### config.mk
export PLATFORM = ihp-sg13g2
export DESIGN_NAME = spi_master
export DESIGN_NICKNAME = d
export VERILOG_FILES = /design/src/rtl/spi_master.sv
export SDC_FILE = /design/constraint.sdc
export NUM_CORES = 1
export LEC_CHECK = 0
export BUFFER_PORTS_ARGS = -buffer_cell sg13g2_buf_4
export CAP_MARGIN = 15
export CORE_UTILIZATION = 45
export DETAILED_ROUTE_END_ITERATION = 7
export PLACE_DENSITY_LB_ADDON = 0.15
export SLEW_MARGIN = 10
export SYNTH_ARGS = -nofsm -noshare
export SYNTH_HDL_FRONTEND = slang
export SYNTH_SLANG_ARGS = --single-unit
### constraint.sdc
create_clock -name clk -period 2.4 [get_ports clk]
set_input_delay 0.24 -clock clk [delete_from_list [all_inputs] [get_ports clk]]
set_output_delay 0.24 -clock clk [all_outputs]
set_load 0.1 [all_outputs]
### src/rtl/spi_master.sv
// Memory-mapped SPI master (mode 0, 8-bit, MSB first) on the valid/ready peripheral bus.
// Optional feature: define SPI_LOOPBACK_EN to make CTRL bit1 route MOSI back into the receive path.
module spi_master #(
    parameter logic [15:0] DIV_RESET = 16'd3,
    parameter int          ADDR_BITS = 4
) (
    input  logic        clk,
    input  logic        rst,
    input  logic        spi_valid,
    input  logic        spi_instr,
    input  logic [31:0] spi_addr,
    input  logic [31:0] spi_wdata,
    input  logic [3:0]  spi_wstrb,
    output logic [31:0] spi_rdata,
    output logic        spi_ready,
    output logic        spi_sclk,
    output logic        spi_mosi,
    input  logic        spi_miso,
    output logic        spi_cs_n
);
    typedef enum logic [1:0] {IDLE, LEAD, TRAIL, DONE} state_t;

    state_t      state_reg, state_next;
    logic [15:0] div_reg, div_lat_reg, cnt_reg;
    logic [1:0]  ctrl_reg;
    logic [7:0]  rx_data_reg, shift_reg, pend_data_reg;
    logic        rx_valid_reg, pend_reg, sample_reg;
    logic [2:0]  bit_cnt_reg;
    logic        miso_meta_reg, miso_sync_reg;

    logic        busy, tick, last_bit;
    logic        req, is_write, in_range, data_wr, stall, start, miso_bit;
    logic [1:0]  sel;
    logic [7:0]  start_byte;
    logic        unused_bits;

    // A request is ignored while its own ready is still showing or a write is parked.
    assign req        = spi_valid && !spi_ready && !pend_reg;
    assign is_write   = |spi_wstrb;
    assign in_range   = (spi_addr[31:ADDR_BITS] == '0);
    assign sel        = spi_addr[3:2];
    assign data_wr    = req && is_write && in_range && (sel == 2'd0) && spi_wstrb[0];
    assign stall      = data_wr && (state_reg != IDLE);
    assign start      = (state_reg == IDLE) && (pend_reg || data_wr);
    assign start_byte = pend_reg ? pend_data_reg : spi_wdata[7:0];
    assign spi_cs_n   = ~ctrl_reg[0];
    assign unused_bits = ^{spi_instr, spi_wdata[31:16], spi_addr[1:0], spi_wstrb[3:2]};

`ifdef SPI_LOOPBACK_EN
    assign miso_bit = ctrl_reg[1] ? spi_mosi : miso_sync_reg;
`else
    assign miso_bit = miso_sync_reg;
`endif

    always_ff @(posedge clk or posedge rst) begin
        if (rst) state_reg <= IDLE;
        else     state_reg <= state_next;
    end

    always_comb begin
        state_next = state_reg;
        case (state_reg)
            IDLE:    if (start) state_next = LEAD;
            LEAD:    if (tick) state_next = TRAIL;
            TRAIL:   if (tick) state_next = last_bit ? DONE : LEAD;
            DONE:    state_next = IDLE;
            default: state_next = IDLE;
        endcase
    end

    always_comb begin
        busy     = (state_reg != IDLE);
        tick     = ((state_reg == LEAD) || (state_reg == TRAIL)) && (cnt_reg == div_lat_reg);
        last_bit = (bit_cnt_reg == 3'd0);
    end

    always_ff @(posedge clk or posedge rst) begin
        if (rst) begin
            spi_rdata     <= '0;
            spi_ready     <= 1'b0;
            spi_sclk      <= 1'b0;
            spi_mosi      <= 1'b0;
            div_reg       <= DIV_RESET;
            div_lat_reg   <= DIV_RESET;
            cnt_reg       <= '0;
            ctrl_reg      <= '0;
            rx_data_reg   <= '0;
            rx_valid_reg  <= 1'b0;
            shift_reg     <= '0;
            sample_reg    <= 1'b0;
            bit_cnt_reg   <= '0;
            pend_reg      <= 1'b0;
            pend_data_reg <= '0;
            miso_meta_reg <= 1'b0;
            miso_sync_reg <= 1'b0;
        end else begin
            miso_meta_reg <= spi_miso;
            miso_sync_reg <= miso_meta_reg;

            // A parked DATA write is acknowledged in the same cycle its transfer launches.
            spi_ready <= (req && !stall) || (start && pend_reg);
            if (stall) begin
                pend_reg      <= 1'b1;
                pend_data_reg <= spi_wdata[7:0];
            end else if (start && pend_reg) begin
                pend_reg <= 1'b0;
            end

            spi_rdata <= '0;
            if (req && !is_write && in_range) begin
                case (sel)
                    2'd0:    spi_rdata <= {24'd0, rx_data_reg};
                    2'd1:    spi_rdata <= {30'd0, rx_valid_reg, busy};
                    2'd2:    spi_rdata <= {16'd0, div_reg};
                    default: spi_rdata <= {30'd0, ctrl_reg};
                endcase
            end

            if (req && is_write && in_range) begin
                if (sel == 2'd2) begin
                    if (spi_wstrb[0]) div_reg[7:0]  <= spi_wdata[7:0];
                    if (spi_wstrb[1]) div_reg[15:8] <= spi_wdata[15:8];
                end
                if ((sel == 2'd3) && spi_wstrb[0]) begin
                    ctrl_reg[0] <= spi_wdata[0];
`ifdef SPI_LOOPBACK_EN
                    ctrl_reg[1] <= spi_wdata[1];
`endif
                end
            end

            // Completion beats a simultaneous DATA read when updating rx_valid.
            if (state_reg == DONE) begin
                rx_valid_reg <= 1'b1;
                rx_data_reg  <= shift_reg;
            end else if (req && !is_write && in_range && (sel == 2'd0)) begin
                rx_valid_reg <= 1'b0;
            end

            if (start) begin
                shift_reg   <= start_byte;
                spi_mosi    <= start_byte[7];
                bit_cnt_reg <= 3'd7;
                cnt_reg     <= '0;
                div_lat_reg <= div_reg;
                spi_sclk    <= 1'b0;
            end else if ((state_reg == LEAD) || (state_reg == TRAIL)) begin
                if (!tick) begin
                    cnt_reg <= cnt_reg + 16'd1;
                end else begin
                    cnt_reg <= '0;
                    if (state_reg == LEAD) begin
                        spi_sclk   <= 1'b1;
                        sample_reg <= miso_bit;
                    end else begin
                        // The sampled bit enters at bit0 as the outgoing MSB leaves.
                        spi_sclk  <= 1'b0;
                        shift_reg <= {shift_reg[6:0], sample_reg};
                        if (!last_bit) begin
                            spi_mosi    <= shift_reg[6];
                            bit_cnt_reg <= bit_cnt_reg - 3'd1;
                        end
                    end
                end
            end
        end
    end
endmodule

### ihp-sg13g2_excerpts/config.mk
# Excerpt of ihp-sg13g2/config.mk
# A value set with ?= is a default, which the design's own settings replace.
export DONT_USE_CELLS += \
sg13g2_lgcp_1 \
sg13g2_sighold \
sg13g2_slgcp_1 \
sg13g2_dfrbp_2
export IO_PLACER_V ?= Metal2
export IO_PLACER_H ?= Metal3
export CORE_MARGIN ?= 17.5
export PLACE_DENSITY ?= 0.65
export MIN_ROUTING_LAYER    ?= Metal2
export MAX_ROUTING_LAYER    ?= Metal5
### ihp-sg13g2_excerpts/tech.lef
# Excerpt of ihp-sg13g2/lef/sg13g2_tech.lef
LAYER Metal1
  TYPE ROUTING ;
  DIRECTION HORIZONTAL ;
  PITCH 0.42 ;
  WIDTH 0.16 ;
END Metal1
LAYER Metal2
  TYPE ROUTING ;
  DIRECTION VERTICAL ;
  PITCH 0.48 ;
  WIDTH 0.20 ;
END Metal2
LAYER Metal3
  TYPE ROUTING ;
  DIRECTION HORIZONTAL ;
  PITCH 0.42 ;
  WIDTH 0.20 ;
END Metal3
LAYER Metal4
  TYPE ROUTING ;
  DIRECTION VERTICAL ;
  PITCH 0.48 ;
  WIDTH 0.20 ;
END Metal4
LAYER Metal5
  TYPE ROUTING ;
  DIRECTION HORIZONTAL ;
  PITCH 0.42 ;
  WIDTH 0.20 ;
END Metal5
# Excerpt of ihp-sg13g2/lef/sg13g2_stdcell.lef
SITE CoreSite
  CLASS CORE ;
  SIZE 0.48 BY 3.78 ;
END CoreSite
### ihp-sg13g2_excerpts/setRC.tcl
# Excerpt of ihp-sg13g2/setRC.tcl
# Resistance in kohm and capacitance in pF, per um of wire. Final timing uses extracted values instead.
set_layer_rc -layer Metal2 -resistance 2.53519E-03 -capacitance 1.69121E-04
set_layer_rc -layer Metal3 -resistance 1.54329E-03 -capacitance 1.82832E-04
set_layer_rc -layer Metal4 -resistance 6.31424E-04 -capacitance 1.66454E-04
set_layer_rc -layer Metal5 -resistance 6.84051E-04 -capacitance 8.57431E-05
set_wire_rc -signal -resistance 2.07259E-03 -capacitance 1.73072E-04
set_wire_rc -clock -resistance 2.48603E-03 -capacitance 1.44812E-04
### ihp-sg13g2_excerpts/cells.lib
/* Parts of the Liberty data used for synthesis and timing (excerpt, values as in the source). It
   holds, for a selection of cell families, the type with the most instances after synthesis of the
   first run. Some cells of the worst setup path after layout of the first run are included. Some of
   that path's arcs have their delay table, in full. Other cells, attributes and tables are omitted.
   */
/* ihp-sg13g2/lib/sg13g2_stdcell_typ_1p20V_25C.lib */
library (sg13g2_stdcell_typ_1p20V_25C) {
  delay_model : table_lookup;
  capacitive_load_unit (1,pf);
  leakage_power_unit : "1pW";
  time_unit : "1ns";
  voltage_unit : "1V";
  nom_temperature : 25;
  nom_voltage : 1.2;
  operating_conditions (sg13g2_stdcell_typ_1p20V_25C) {
    process : 1;
    temperature : 25;
    voltage : 1.2;
  }
  lu_table_template (TIMING_DELAY_7x7ds1) {
    variable_1 : input_net_transition;
    variable_2 : total_output_net_capacitance;
  }
  cell (sg13g2_a21oi_1) {
    area : 9.072;
    cell_leakage_power : 114.477;
    pin (Y) {
      direction : "output";
      function : "!((A1*A2)+B1)";
    }
    pin (A1) {
      direction : "input";
      capacitance : 0.00301392;
    }
    pin (A2) {
      direction : "input";
      capacitance : 0.00304949;
    }
    pin (B1) {
      direction : "input";
      capacitance : 0.00287829;
    }
  }
  cell (sg13g2_buf_1) {
    area : 7.2576;
    cell_leakage_power : 110.317;
    pin (X) {
      direction : "output";
      function : "A";
      timing () {
        related_pin : "A";
        timing_sense : positive_unate;
        timing_type : combinational;
        cell_fall (TIMING_DELAY_7x7ds1) {
          index_1 ("0.0186, 0.0966, 0.174, 0.3294, 0.6408, 1.263, 2.5074");
          index_2 ("0.001, 0.0234, 0.039, 0.0648, 0.108, 0.18, 0.3");
          values ( \
            "0.0526983, 0.107891, 0.142774, 0.200168, 0.296146, 0.455843, 0.722237", \
            "0.0854813, 0.142136, 0.177085, 0.234525, 0.330515, 0.491617, 0.756459", \
            "0.105421, 0.163464, 0.198522, 0.256115, 0.352066, 0.511884, 0.778005", \
            "0.132725, 0.194589, 0.229552, 0.287209, 0.383192, 0.54323, 0.809102", \
            "0.16867, 0.237272, 0.27227, 0.32979, 0.425438, 0.585066, 0.851331", \
            "0.212305, 0.292907, 0.329177, 0.387075, 0.482603, 0.641712, 0.908017", \
            "0.262584, 0.362418, 0.402889, 0.463657, 0.559591, 0.719389, 0.985341" \
          );
        }
      }
    }
    pin (A) {
      direction : "input";
      capacitance : 0.00226339;
    }
  }
  cell (sg13g2_dfrbpq_1) {
    area : 48.9888;
    cell_leakage_power : 510.516;
    pin (Q) {
      direction : "output";
      function : "IQ";
      timing () {
        related_pin : "CLK";
        timing_sense : non_unate;
        timing_type : rising_edge;
        cell_fall (TIMING_DELAY_7x7ds1) {
          index_1 ("0.0186, 0.0966, 0.174, 0.3294, 0.6408, 1.263, 2.5074");
          index_2 ("0.001, 0.0234, 0.039, 0.0648, 0.108, 0.18, 0.3");
          values ( \
            "0.154285, 0.209118, 0.243731, 0.300859, 0.396453, 0.555453, 0.820278", \
            "0.191894, 0.246853, 0.281603, 0.338701, 0.434144, 0.593605, 0.857955", \
            "0.217177, 0.272107, 0.306819, 0.363899, 0.459339, 0.618299, 0.883161", \
            "0.253708, 0.308658, 0.343414, 0.400468, 0.495945, 0.654813, 0.919667", \
            "0.304544, 0.359502, 0.394272, 0.451322, 0.546755, 0.705678, 0.97054", \
            "0.373717, 0.428682, 0.463415, 0.520528, 0.615938, 0.774976, 1.03977", \
            "0.460282, 0.51517, 0.549932, 0.607023, 0.702482, 0.861511, 1.12629" \
          );
        }
      }
    }
    pin (CLK) {
      direction : "input";
      capacitance : 0.00276968;
    }
    pin (D) {
      direction : "input";
      capacitance : 0.00141962;
    }
    pin (RESET_B) {
      direction : "input";
      capacitance : 0.00508666;
    }
    ff (IQ,IQN) {
      clear : "RESET_B'";
      clocked_on : "CLK";
      next_state : "D";
    }
  }
  cell (sg13g2_mux2_1) {
    area : 18.144;
    cell_leakage_power : 246.339;
    pin (X) {
      direction : "output";
      function : "(!S*A0)+(S*A1)";
    }
    pin (A0) {
      direction : "input";
      capacitance : 0.00278055;
    }
    pin (A1) {
      direction : "input";
      capacitance : 0.00288461;
    }
    pin (S) {
      direction : "input";
      capacitance : 0.00505031;
    }
  }
  cell (sg13g2_nor3_2) {
    area : 16.3296;
    pin (Y) {
      direction : "output";
      function : "!(A+B+C)";
      timing () {
        related_pin : "C";
        timing_sense : negative_unate;
        timing_type : combinational;
        cell_rise (TIMING_DELAY_7x7ds1) {
          index_1 ("0.0186, 0.0966, 0.174, 0.3294, 0.6408, 1.263, 2.5074");
          index_2 ("0.001, 0.0468, 0.078, 0.1296, 0.216, 0.36, 0.6");
          values ( \
            "0.0462979, 0.253526, 0.390759, 0.617562, 0.997037, 1.62928, 2.68308", \
            "0.0695274, 0.282839, 0.420789, 0.648393, 1.02916, 1.66096, 2.71514", \
            "0.0837911, 0.313448, 0.451341, 0.678827, 1.05892, 1.69223, 2.74592", \
            "0.103388, 0.372808, 0.514885, 0.74282, 1.1224, 1.75539, 2.80949", \
            "0.131708, 0.469908, 0.631673, 0.872589, 1.25616, 1.88833, 2.94145", \
            "0.171893, 0.606864, 0.806901, 1.08925, 1.50625, 2.1514, 3.20189", \
            "0.229713, 0.794729, 1.05377, 1.40776, 1.91268, 2.63493, 3.73142" \
          );
        }
      }
    }
    pin (A) {
      direction : "input";
      capacitance : 0.00575969;
    }
    pin (B) {
      direction : "input";
      capacitance : 0.0057518;
    }
    pin (C) {
      direction : "input";
      capacitance : 0.00557185;
    }
  }
  cell (sg13g2_o21ai_1) {
    area : 9.072;
    cell_leakage_power : 126.64;
    pin (Y) {
      direction : "output";
      function : "!((A1+A2)*B1)";
    }
    pin (A1) {
      direction : "input";
      capacitance : 0.00337155;
    }
    pin (A2) {
      direction : "input";
      capacitance : 0.0033406;
    }
    pin (B1) {
      direction : "input";
      capacitance : 0.00320963;
    }
  }
}
======== Cells and area after synthesis of the first run, for the excerpt's cell types ========
cells by type
  library cell                   number  total area (sq um)
  dfrbpq_1                       102     4996.9
  mux2_1                         73      1324.5
  o21ai_1                        27      244.9
  buf_1                          22      159.7
  a21oi_1                        18      163.3
  nor3_2                         1       16.3
  types not in the excerpt (30)  186     2099.0
  total                          429     9004.6

======== Worst setup path after layout of the first run, arc by arc ========
With extracted wires. A load is pins plus wire; the timer also models wire resistance, so a delay can differ from the table's value at that load.
start of the path
  kind .................................... reg2reg
  launch clock arrival .................... 0.2942 ns
arcs
  library cell  timing arc  edges         input wire delay (ns)  slew at the input (ns)  fanout  load (pF)  cell delay (ns)
  dfrbpq_1      CLK -> Q    rise -> fall  0.0000                 0.0289                  6       0.0319     0.2326
  nor4_2        A -> Y      fall -> rise  0.0006                 0.1031                  1       0.0061     0.1687
  nand4_1       A -> Y      rise -> fall  0.0001                 0.1133                  1       0.0096     0.1597
  nor3_2        C -> Y      fall -> rise  0.0002                 0.1450                  5       0.0220     0.1805
  buf_1         A -> X      rise -> rise  0.0004                 0.1783                  7       0.0273     0.1825
  buf_1         A -> X      rise -> rise  0.0003                 0.1181                  7       0.0372     0.1934
  o21ai_1       A1 -> Y     rise -> fall  0.0006                 0.1574                  5       0.0208     0.1867
  buf_1         A -> X      fall -> fall  0.0002                 0.1489                  8       0.0400     0.1935
  or3_1         B -> X      fall -> fall  0.0007                 0.1295                  1       0.0036     0.1741
  a21oi_1       A2 -> Y     fall -> rise  0.0000                 0.0366                  1       0.0026     0.0710
at the end point
  data arrival time ....................... 2.0399 ns
  data required time ...................... 2.5662 ns
  setup slack ............................. 0.5262 ns

==> summary.txt, run 1 <==
Floorplan
  • # IOs: 109
  • Site row count: 37
  • Core footprint: 0.01974 mm2
  • Inserted tap cell count: 0
  • DIE HEIGHT: 176.5 um
  • Starting density of the core: 45.62%
  • Die area: 0.03114 mm2
  • Die X: 176.5 um

Setup path
  • Worst setup SP type: flop
  • CP Cell Sequence: nor4_2, nand4_1, nor3_2, buf_1, buf_1, o21ai_1, buf_1, or3_1, a21oi_1
  • Crit path kind: flop to flop
  • Slowest CP cell: dfrbpq_1
  • Crit-path leading delay family: simple AND/OR/NAND/NOR gates
  • Arrival time worst endpoint: 2.04 ns
  • WP data required: 2.57 ns
  • Slowest stage delay, CP: 0.23 ns
  • WP depth: 9
  • WP buf/inv: 3
  • CP Capture Type: flop
  • Most frequent CP cell: buf_1
  • CP max FO: 8
  • Reg2reg path depth: 9

Routing
  • Avg WL per Cell: 29.80 um
  • Routed vias/inst: 6.142
  • First drt pass iteration count: 4
  • Post-Route WL: 15.94 mm
  • DR iter-0 viols: 172
  • Post-route ant nets: 0
  • Drc violations: 0
  • Vias: 3286

Hold path
  • Hold depth: 2
  • Hold Path Class: primary input to flop

Global routing
  • GRT Total Usage: 7.137%
  • Initial antenna violation count: 0
  • Pin count of the biggest net entering global routing: 17
  • Number of global-route vias before repair: 3494
  • Remaining Overflow, GRT: 0
  • First-pass GRT wire length: 24.77 mm

STA
  • Count of final setup violators: 0
  • Period minus WS final: 1.874 ns
  • RSZ-0062 raised after global routing: false
  • Fmax: 533.7 MHz
  • Max-fanout violation count: 1
  • Sum of negative setup slack: 0 ns
  • Slew HR: 83.22%
  • Hold Vio Cnt, Final: 0
  • Period utilization: 78.07%
  • Clock skew: 0.006696 ns
  • Least-Margin Pin Slew: 0.4207 ns
  • Final Slew Violations: 0

CTS
  • Total CTS buffers: 17
  • Clock Tree Root: buf_8
  • Clock buffer depth: 2
  • TritonCTS clock tree: built
  • Resized Gates After CTS: 0
  • CTS Sinks: 102
  • Post-CTS setup buffers: 0
  • Cts hold-fix bufs: 0
  • Clk slew on worst S/H paths: 0.03 ns
  • Htree depth: 4
  • Clock Latency Late Sink: 0.30 ns

Placed design
  • HPWL Detailed: 12.56 mm
  • RePlAce Congestion: 0.4981
  • Placed insts: 507
  • Port Buf Inserts: 73

Cells and area
  • NumNets Final: 600
  • Layout area overhead: 18.78%
  • N_diodes: 0
  • Share of layout cells above drive strength 1: 18.69%
  • Layout fillers: 1051
  • Layout Cells excl Fill: 535

Job
  • MaxCap Viol Count: 0

Synth
  • Syn avg cell area: 20.99 um2
  • Xor-xnor portion of the synthesized cell area: 3.546%
  • Count leader, synth: dfrbpq_1
  • Share of the synthesized area in the top cell type: 55.49%
  • Seq cells post-synth: 102
  • Mux contribution to synthesized area: 15.13%
  • Synth area leader: dfrbpq_1
  • Post-synthesis compound-gate area fraction: 6.022%
  • Library cells used by synthesis: 36
  • Largest family of logic cells by synthesized area: multiplexers
  • Dominant cells by area after synthesis: dfrbpq_1 (55%), mux2_1 (15%), o21ai_1 (2.7%), xor2_1 (2.6%), buf_8 (2.1%)
  • Simple-gate share of the synthesized area: 12.45%
  • Post-synth top cells: dfrbpq_1 (102), mux2_1 (73), o21ai_1 (27)
  • Gate Count Post-Synth: 429
  • Post-synthesis sequential area ratio: 55.49%
  • Synth warn: 1
  • Most used DFF post-synth: dfrbpq_1
  • Post-Syn Area: 0.009005 mm2

Run status
  • Status: finished, violations left
  • Failing checks: max-fanout violations

Power and ir drop
  • Cell Pwr Density: 368.6 mW/mm2
  • Pleak: 0.6391 uW
  • Peak VDD IR: 4.515 mV
-- metrics by stage --
stage	cell area, um2	hold WS, ns	worst slack [ns]	utilization (%)	power [uW]
after floorplan	9114	0.1836	0.1971	-	2399
after global placement	9876	0.1867	0.5381	50.04	2452
after detailed placement	9876	0.1881	0.5010	50.04	2453
after CTS	10680	0.01826	0.5532	54.11	3966
after global routing	10700	0.07764	0.3699	54.19	4042
final	10700	0.1041	0.5262	54.19	3942
-- power by group --
| part | internal [uW] | switching [uW] |
|---|---|---|
| sequential | 2280 | 0.585 |
| combinational | 54.9 | 94.6 |
| clock | 1010 | 499 |
-- metal layers --
layer	wire length (um)	share of wire [%]	track usage (%)	vias to the layer above
Metal1	-	-	-	1756
Metal2	9414	59	19.48	1484
Metal3	6266	39	10.13	46
Metal4	262	1.6	0	0
Metal5	0	0	0	-
-- layout make-up --
cell class,instances,area [um2],share of cell area (%)
flip-flops and latches,102,4997,46.72
multi-input cells,263,3346,31.28
repair buffers,110,1341,12.54
clock buffers,17,749.3,7.006
tie cells,16,116.1,1.086
inverters,17,92.53,0.8651
clock inverters,10,54.43,0.5089
-- kinds of logic after synthesis --
logic type | Yosys count
buffers and inverters | 63
xor gates and xnor gates | 22
AOI/OAI and AO/OA | 56
DFF | 102
muxes | 74
other | 1
and+or+nand+nor | 111
-- final timing paths --
kind / from / to / slack, ns
setup / recovery: pend_reg / cnt_reg[8] / 0.53
hold / removal: spi_wdata[1] / div_reg[1] / 0.10
setup reg to reg: pend_reg / cnt_reg[8] / 0.53
hold reg to reg: miso_meta_reg / miso_bit / 0.19
max in group asynchronous: rst / cnt_reg[10] / 1.54
min in group asynchronous: rst / bit_cnt_reg[1] / 0.43
-- layout by cell type (no fill, tap or decap), drive strengths merged, types with 3 or more instances in the layout --
| cell | netlist | final |
|---|---|---|
| nand2 | 16 | 16 |
| nor4 | 18 | 18 |
| and2 | 15 | 15 |
| a22oi | 6 | 6 |
| a21o | 3 | 3 |
| tielo | 1 | 16 |
| o21ai | 27 | 27 |
| dfrbpq | 102 | 102 |
| nand4 | 9 | 9 |
| nor3 | 4 | 4 |
| a21oi | 19 | 19 |
| and4 | 4 | 4 |
| nor2 | 14 | 14 |
| xnor2 | 6 | 6 |
| nor2b | 7 | 7 |
| xor2 | 16 | 16 |
| mux2 | 73 | 73 |
| inv | 17 | 27 |
| nand3 | 8 | 8 |
| buf | 46 | 126 |
| or3 | 9 | 9 |
(Power assumes the default switching activity.)
==> inputs of run 2 (changes only) <==
clock period = 1.8 ns   (was 2.4 ns; I/O delays follow)
==> run 2 against run 1 <==
  * Largest power group unchanged
  * Utilization up 0.60 points
  * Sequential share of layout area down 0.51 points
  * The run still ends with max-fanout violations unresolved
  * Total power up 34%
  * Largest cell class unchanged
  * Wire length down 0.60%
  * Final cell count up 2.2%
  * Hold slack worse by 0.057 ns
==> summary.txt, run 2 (synthesis results as in run 1) <==
Run status
  • Status: finished, violations left
  • Failing checks: max-fanout violations

STA
  • Sum of negative setup slack: 0 ns
  • Count of final setup violators: 0
  • Clock skew: 0.01053 ns
  • Period utilization: 91.19%
  • Hold Vio Cnt, Final: 0
  • Least-Margin Pin Slew: 0.3338 ns
  • Final Worst Setup Slack: 0.1586 ns
  • RSZ-0062 raised after global routing: false
  • Slew HR: 86.69%
  • Period minus WS final: 1.641 ns
  • Final Slew Violations: 0
  • Max-fanout violation count: 1
  • Worst hold margin: 0.04703 ns
  • Fmax: 609.2 MHz

Setup path
  • Worst setup SP type: flop
  • WP data required: 1.96 ns
  • CP max FO: 8
  • Crit path kind: flop to flop
  • Arrival time worst endpoint: 1.80 ns
  • CP Capture Type: flop

Global routing
  • Pin count of the biggest net entering global routing: 17
  • Remaining Overflow, GRT: 0
  • First-pass GRT wire length: 24.65 mm
  • GRT Total Usage: 7.045%
  • Number of global-route vias before repair: 3626
  • Initial antenna violation count: 0

Cells and area
  • Layout Cells excl Fill: 547
  • Commonest non-fill, non-tap cell in the layout: dfrbpq_1
  • Most frequent cells in the layout: dfrbpq_1 (102), buf_4 (74), mux2_1 (73), buf_1 (41), o21ai_1 (27)
  • Share of layout cells above drive strength 1: 19.38%
  • Layout fillers: 1043
  • Finished Cell Area: 0.01081 mm2
  • N_diodes: 0
  • Register Area: 0.004997 mm2
  • Layout area overhead: 20.09%
  • Multi-input gate area: 0.003346 mm2
  • NumNets Final: 612

Power and ir drop
  • Pleak: 0.6373 uW
  • Cell Pwr Density: 486.8 mW/mm2
  • Peak VDD IR: 7.245 mV

Floorplan
  • Core footprint: 0.01974 mm2
  • Die X: 176.5 um
  • Inserted tap cell count: 0
  • DIE HEIGHT: 176.5 um
  • Starting density of the core: 45.62%
  • Site row count: 37
  • Die area: 0.03114 mm2
  • # IOs: 109

Placed design
  • Area post-placement: 0.009994 mm2
  • RePlAce Congestion: 0.4891
  • Port Buf Inserts: 73
  • Pre-CTS setup slack: 0.1471 ns
  • HPWL Detailed: 12.43 mm
  • Placed insts: 519

Routing
  • Routed vias/inst: 6.161
  • Wire length on Metal2: 9.035 mm
  • First drt pass iteration count: 4
  • Post-route ant nets: 0
  • Avg WL per Cell: 28.97 um
  • Routed length on Metal3: 6.514 mm
  • DR iter-0 viols: 131
  • Drc violations: 0
  • Vias: 3370
  • Routed Metal4 length: 297 um
  • Post-Route WL: 15.85 mm

CTS
  • Clk slew on worst S/H paths: 0.03 ns
  • Post-CTS setup buffers: 0
  • Cts hold-fix bufs: 1
  • Clock Tree Root: buf_8
  • Clock Latency Late Sink: 0.29 ns
  • Htree depth: 4
  • TritonCTS clock tree: built
  • Clock buffer depth: 2
  • CTS Sinks: 102
  • Resized Gates After CTS: 0
  • Total CTS buffers: 17

Job
  • MaxCap Viol Count: 0

Hold path
  • Hold Path Class: primary input to flop
-- run 2: final timing paths --
kind | startpoint | to | slack (ns) | cells after the start
worst min-delay path | spi_wdata[1] | div_reg[1] | 0.05 | 2
worst max-delay path | pend_reg | cnt_reg[3] | 0.16 | 8
min in group asynchronous | rst | shift_reg[3] | 0.11 | 2
worst min register to register | miso_meta_reg | miso_bit | 0.20 | 0
max in group asynchronous | rst | div_lat_reg[8] | 1.14 | 5
worst max register to register | pend_reg | cnt_reg[3] | 0.16 | 8
-- run 2: per-stage QoR --
stage	power, uW	util, %
floorplan	3190	-
global placement	3271	50.63
detailed placement	3274	50.63
CTS	5301	54.79
global route	5393	54.79
finish	5264	54.79
-- run 2: layer usage --
metal,GRT usage (%),part of all wire (%),up-vias
Metal4,0.2471,1.9,0
Metal5,0,0,-
Metal1,-,-,1786
Metal3,10.48,41,36
Metal2,18.36,57,1548
-- run 2: final cells by class --
class,instances,share of cell area (%)
Clock buffer,17,6.930
Clock inverter,10,0.5034
Inverter,17,0.8725
Multi-Input combinational cell,263,30.94
Sequential cell,102,46.21
Tie cell,16,1.074
Timing Repair Buffer,122,13.47
-- run 2: critical path, cell delays in order (launching register included) --
cell and delay [ns]:
dfrbpq_1 0.25, nor4_2 0.18, nand4_1 0.16, nor3_2 0.20, buf_2 0.15, o21ai_1 0.13
buf_1 0.18, or3_1 0.17, a21oi_1 0.09
-- run 2: power by group --
| group | switching [uW] | internal, uW |
|---|---|---|
| logic | 127 | 74.6 |
| clock network | 671 | 1350 |
| registers | 0.784 | 3040 |
| total | 798 | 4460 |
==> inputs of run 3 (changes only) <==
==> constraint.sdc (replaced) <==
create_clock -name clk -period 1.8 [get_ports clk]
set_input_delay 0.27 -clock clk [delete_from_list [all_inputs] [get_ports clk]]
set_output_delay 0.27 -clock clk [all_outputs]
set_load 0.1 [all_outputs]
==> run 3 against run 2 <==
  * The flow still finishes with violations (max-fanout violations)
  * Register-to-register slack improved by 0.05 ns
  * Global-route usage rose by 0.060 points
  * Utilization fell by 0.18 points
  * Critical path depth did not move
  * Largest power group unchanged
  * Cell area fell by 0.34%
  * Count of clock-buffer cells in the layout did not move
  * Hold slack improved by 0.016 ns
  * Critical endpoint is now cnt_reg[2]
  * Maximum frequency rose by 3.1%
==> summary.txt, run 3 (synthesis results as in run 1) <==
Run status
  • Status: finished, violations left
  • Failing checks: max-fanout violations

Setup path
  • Reg2reg path depth: 8
  • Worst R2R Setup Slack: 0.21 ns
  • CP max FO: 8
  • Crit path kind: flop to flop
  • CP Capture Type: flop
  • Reg2reg start: pend_reg
  • Worst setup SP type: flop
  • Worst R2R End: cnt_reg[2]
  • WP data required: 1.97 ns
  • Arrival time worst endpoint: 1.76 ns

Power and ir drop
  • Peak VDD IR: 8.202 mV
  • Cell Pwr Density: 488.0 mW/mm2
  • Pleak: 0.6398 uW

STA
  • RSZ-0062 raised after global routing: false
  • Final Worst Setup Slack: 0.2075 ns
  • Final Slew Violations: 0
  • Count of final setup violators: 0
  • Fmax: 627.9 MHz
  • Hold Vio Cnt, Final: 0
  • Period utilization: 88.47%
  • Worst hold margin: 0.06315 ns
  • Least-Margin Pin Slew: 0.3318 ns
  • Period minus WS final: 1.592 ns
  • Max-fanout violation count: 1
  • Slew HR: 86.77%
  • Sum of negative setup slack: 0 ns
  • Clock skew: 0.004207 ns

Global routing
  • Remaining Overflow, GRT: 0
  • Pin count of the biggest net entering global routing: 17
  • Number of global-route vias before repair: 3620
  • GRT Total Usage: 7.106%
  • Initial antenna violation count: 0
  • First-pass GRT wire length: 24.83 mm

Placed design
  • Port Buf Inserts: 73
  • HPWL Detailed: 12.42 mm
  • RePlAce Congestion: 0.4859
  • Pre-CTS setup slack: 0.1068 ns
  • Placed insts: 516

Cells and area
  • Layout fillers: 1032
  • Share of layout cells above drive strength 1: 20.26%
  • Most frequent cells in the layout: dfrbpq_1 (102), mux2_1 (73), buf_4 (73), buf_1 (34), o21ai_1 (27)
  • NumNets Final: 608
  • N_diodes: 0
  • Commonest non-fill, non-tap cell in the layout: dfrbpq_1
  • Layout area overhead: 19.69%
  • Layout Cells excl Fill: 543

Floorplan
  • Starting density of the core: 45.62%
  • Die X: 176.5 um
  • Die area: 0.03114 mm2
  • Inserted tap cell count: 0
  • # IOs: 109
  • Core footprint: 0.01974 mm2
  • DIE HEIGHT: 176.5 um
  • Site row count: 37

Routing
  • Post-route ant nets: 0
  • Vias: 3317
  • Avg WL per Cell: 29.16 um
  • Drc violations: 0
  • Post-Route WL: 15.83 mm
  • First drt pass iteration count: 4
  • DR iter-0 viols: 127
  • Routed vias/inst: 6.109

Hold path
  • HP Start: spi_miso
  • Hold depth: 1
  • Hold worst-path end: miso_meta_reg
  • Hold Path Class: primary input to flop

CTS
  • Htree depth: 4
  • Resized Gates After CTS: 0
  • Clock Latency Late Sink: 0.30 ns
  • Clock buffer depth: 2
  • TritonCTS clock tree: built
  • Post-CTS setup buffers: 0
  • Clk slew on worst S/H paths: 0.03 ns
  • Clock Tree Root: buf_8
  • Cts hold-fix bufs: 0
  • CTS Sinks: 102
  • Total CTS buffers: 17

Job
  • MaxCap Viol Count: 0
-- run 3: cell count changes in the layout (fill, tap and decap cells not counted) --
cell,previous run,this run
buf_2,5,10
buf_1,41,34
dlygate4sd3_1,1,0
buf_4,74,73
-- run 3: area by class of cell --
class	count	area [um2]	share of cell area, %
inverter	17	94.35	0.8754
clock inverter	10	54.43	0.5051
clock buffer	17	749.3	6.953
tie	16	116.1	1.077
sequential	102	4997	46.36
timing repair buffer	118	1421	13.18
multi-input combinational	263	3346	31.04
-- run 3: through the flow --
step	util, %	power (uW)	instance area [um2]
finish	54.61	5260	10780
global route	54.61	5389	10780
CTS	54.61	5290	10780
detailed placement	50.53	3272	9974
global placement	50.53	3270	9974
floorplan	-	3190	9116
-- run 3: per-layer routing --
metal / up-vias / global-route usage, % / wire length (um) / part of all wire, %
Metal1: 1770 / - / - / -
Metal2: 1517 / 18.52 / 9150 / 58
Metal3: 30 / 10.76 / 6538 / 41
Metal4: 0 / 0 / 145 / 0.92
Metal5: - / 0 / 0 / 0
-- run 3: worst max-delay path by stage --
stage	end	start	slack [ns]	cells past startpoint
after floorplan	cnt_reg[4]	spi_ready	0.35	9
after global placement	cnt_reg[3]	spi_addr[6]	0.13	9
after detailed placement	cnt_reg[3]	spi_addr[6]	0.11	9
after CTS	cnt_reg[3]	pend_reg	0.21	8
after global routing	cnt_reg[3]	pend_reg	0.08	8
final	cnt_reg[2]	pend_reg	0.21	8
-- run 3: power breakdown --
part / total (uW) / internal, uW / switching (uW)
Clock: 2020 / 1350 / 669
Combinational: 199 / 72.5 / 127
Sequential: 3050 / 3040 / 0.696
Total: 5260 / 4460 / 796
-- run 3: critical path, stage by stage (launching register included) --
cell and delay (ns):
dfrbpq_1 0.24, nor4_2 0.16, nand4_1 0.14, nor3_2 0.23
buf_2 0.19, o21ai_1 0.11, buf_1 0.15, or3_1 0.17
a21oi_1 0.08
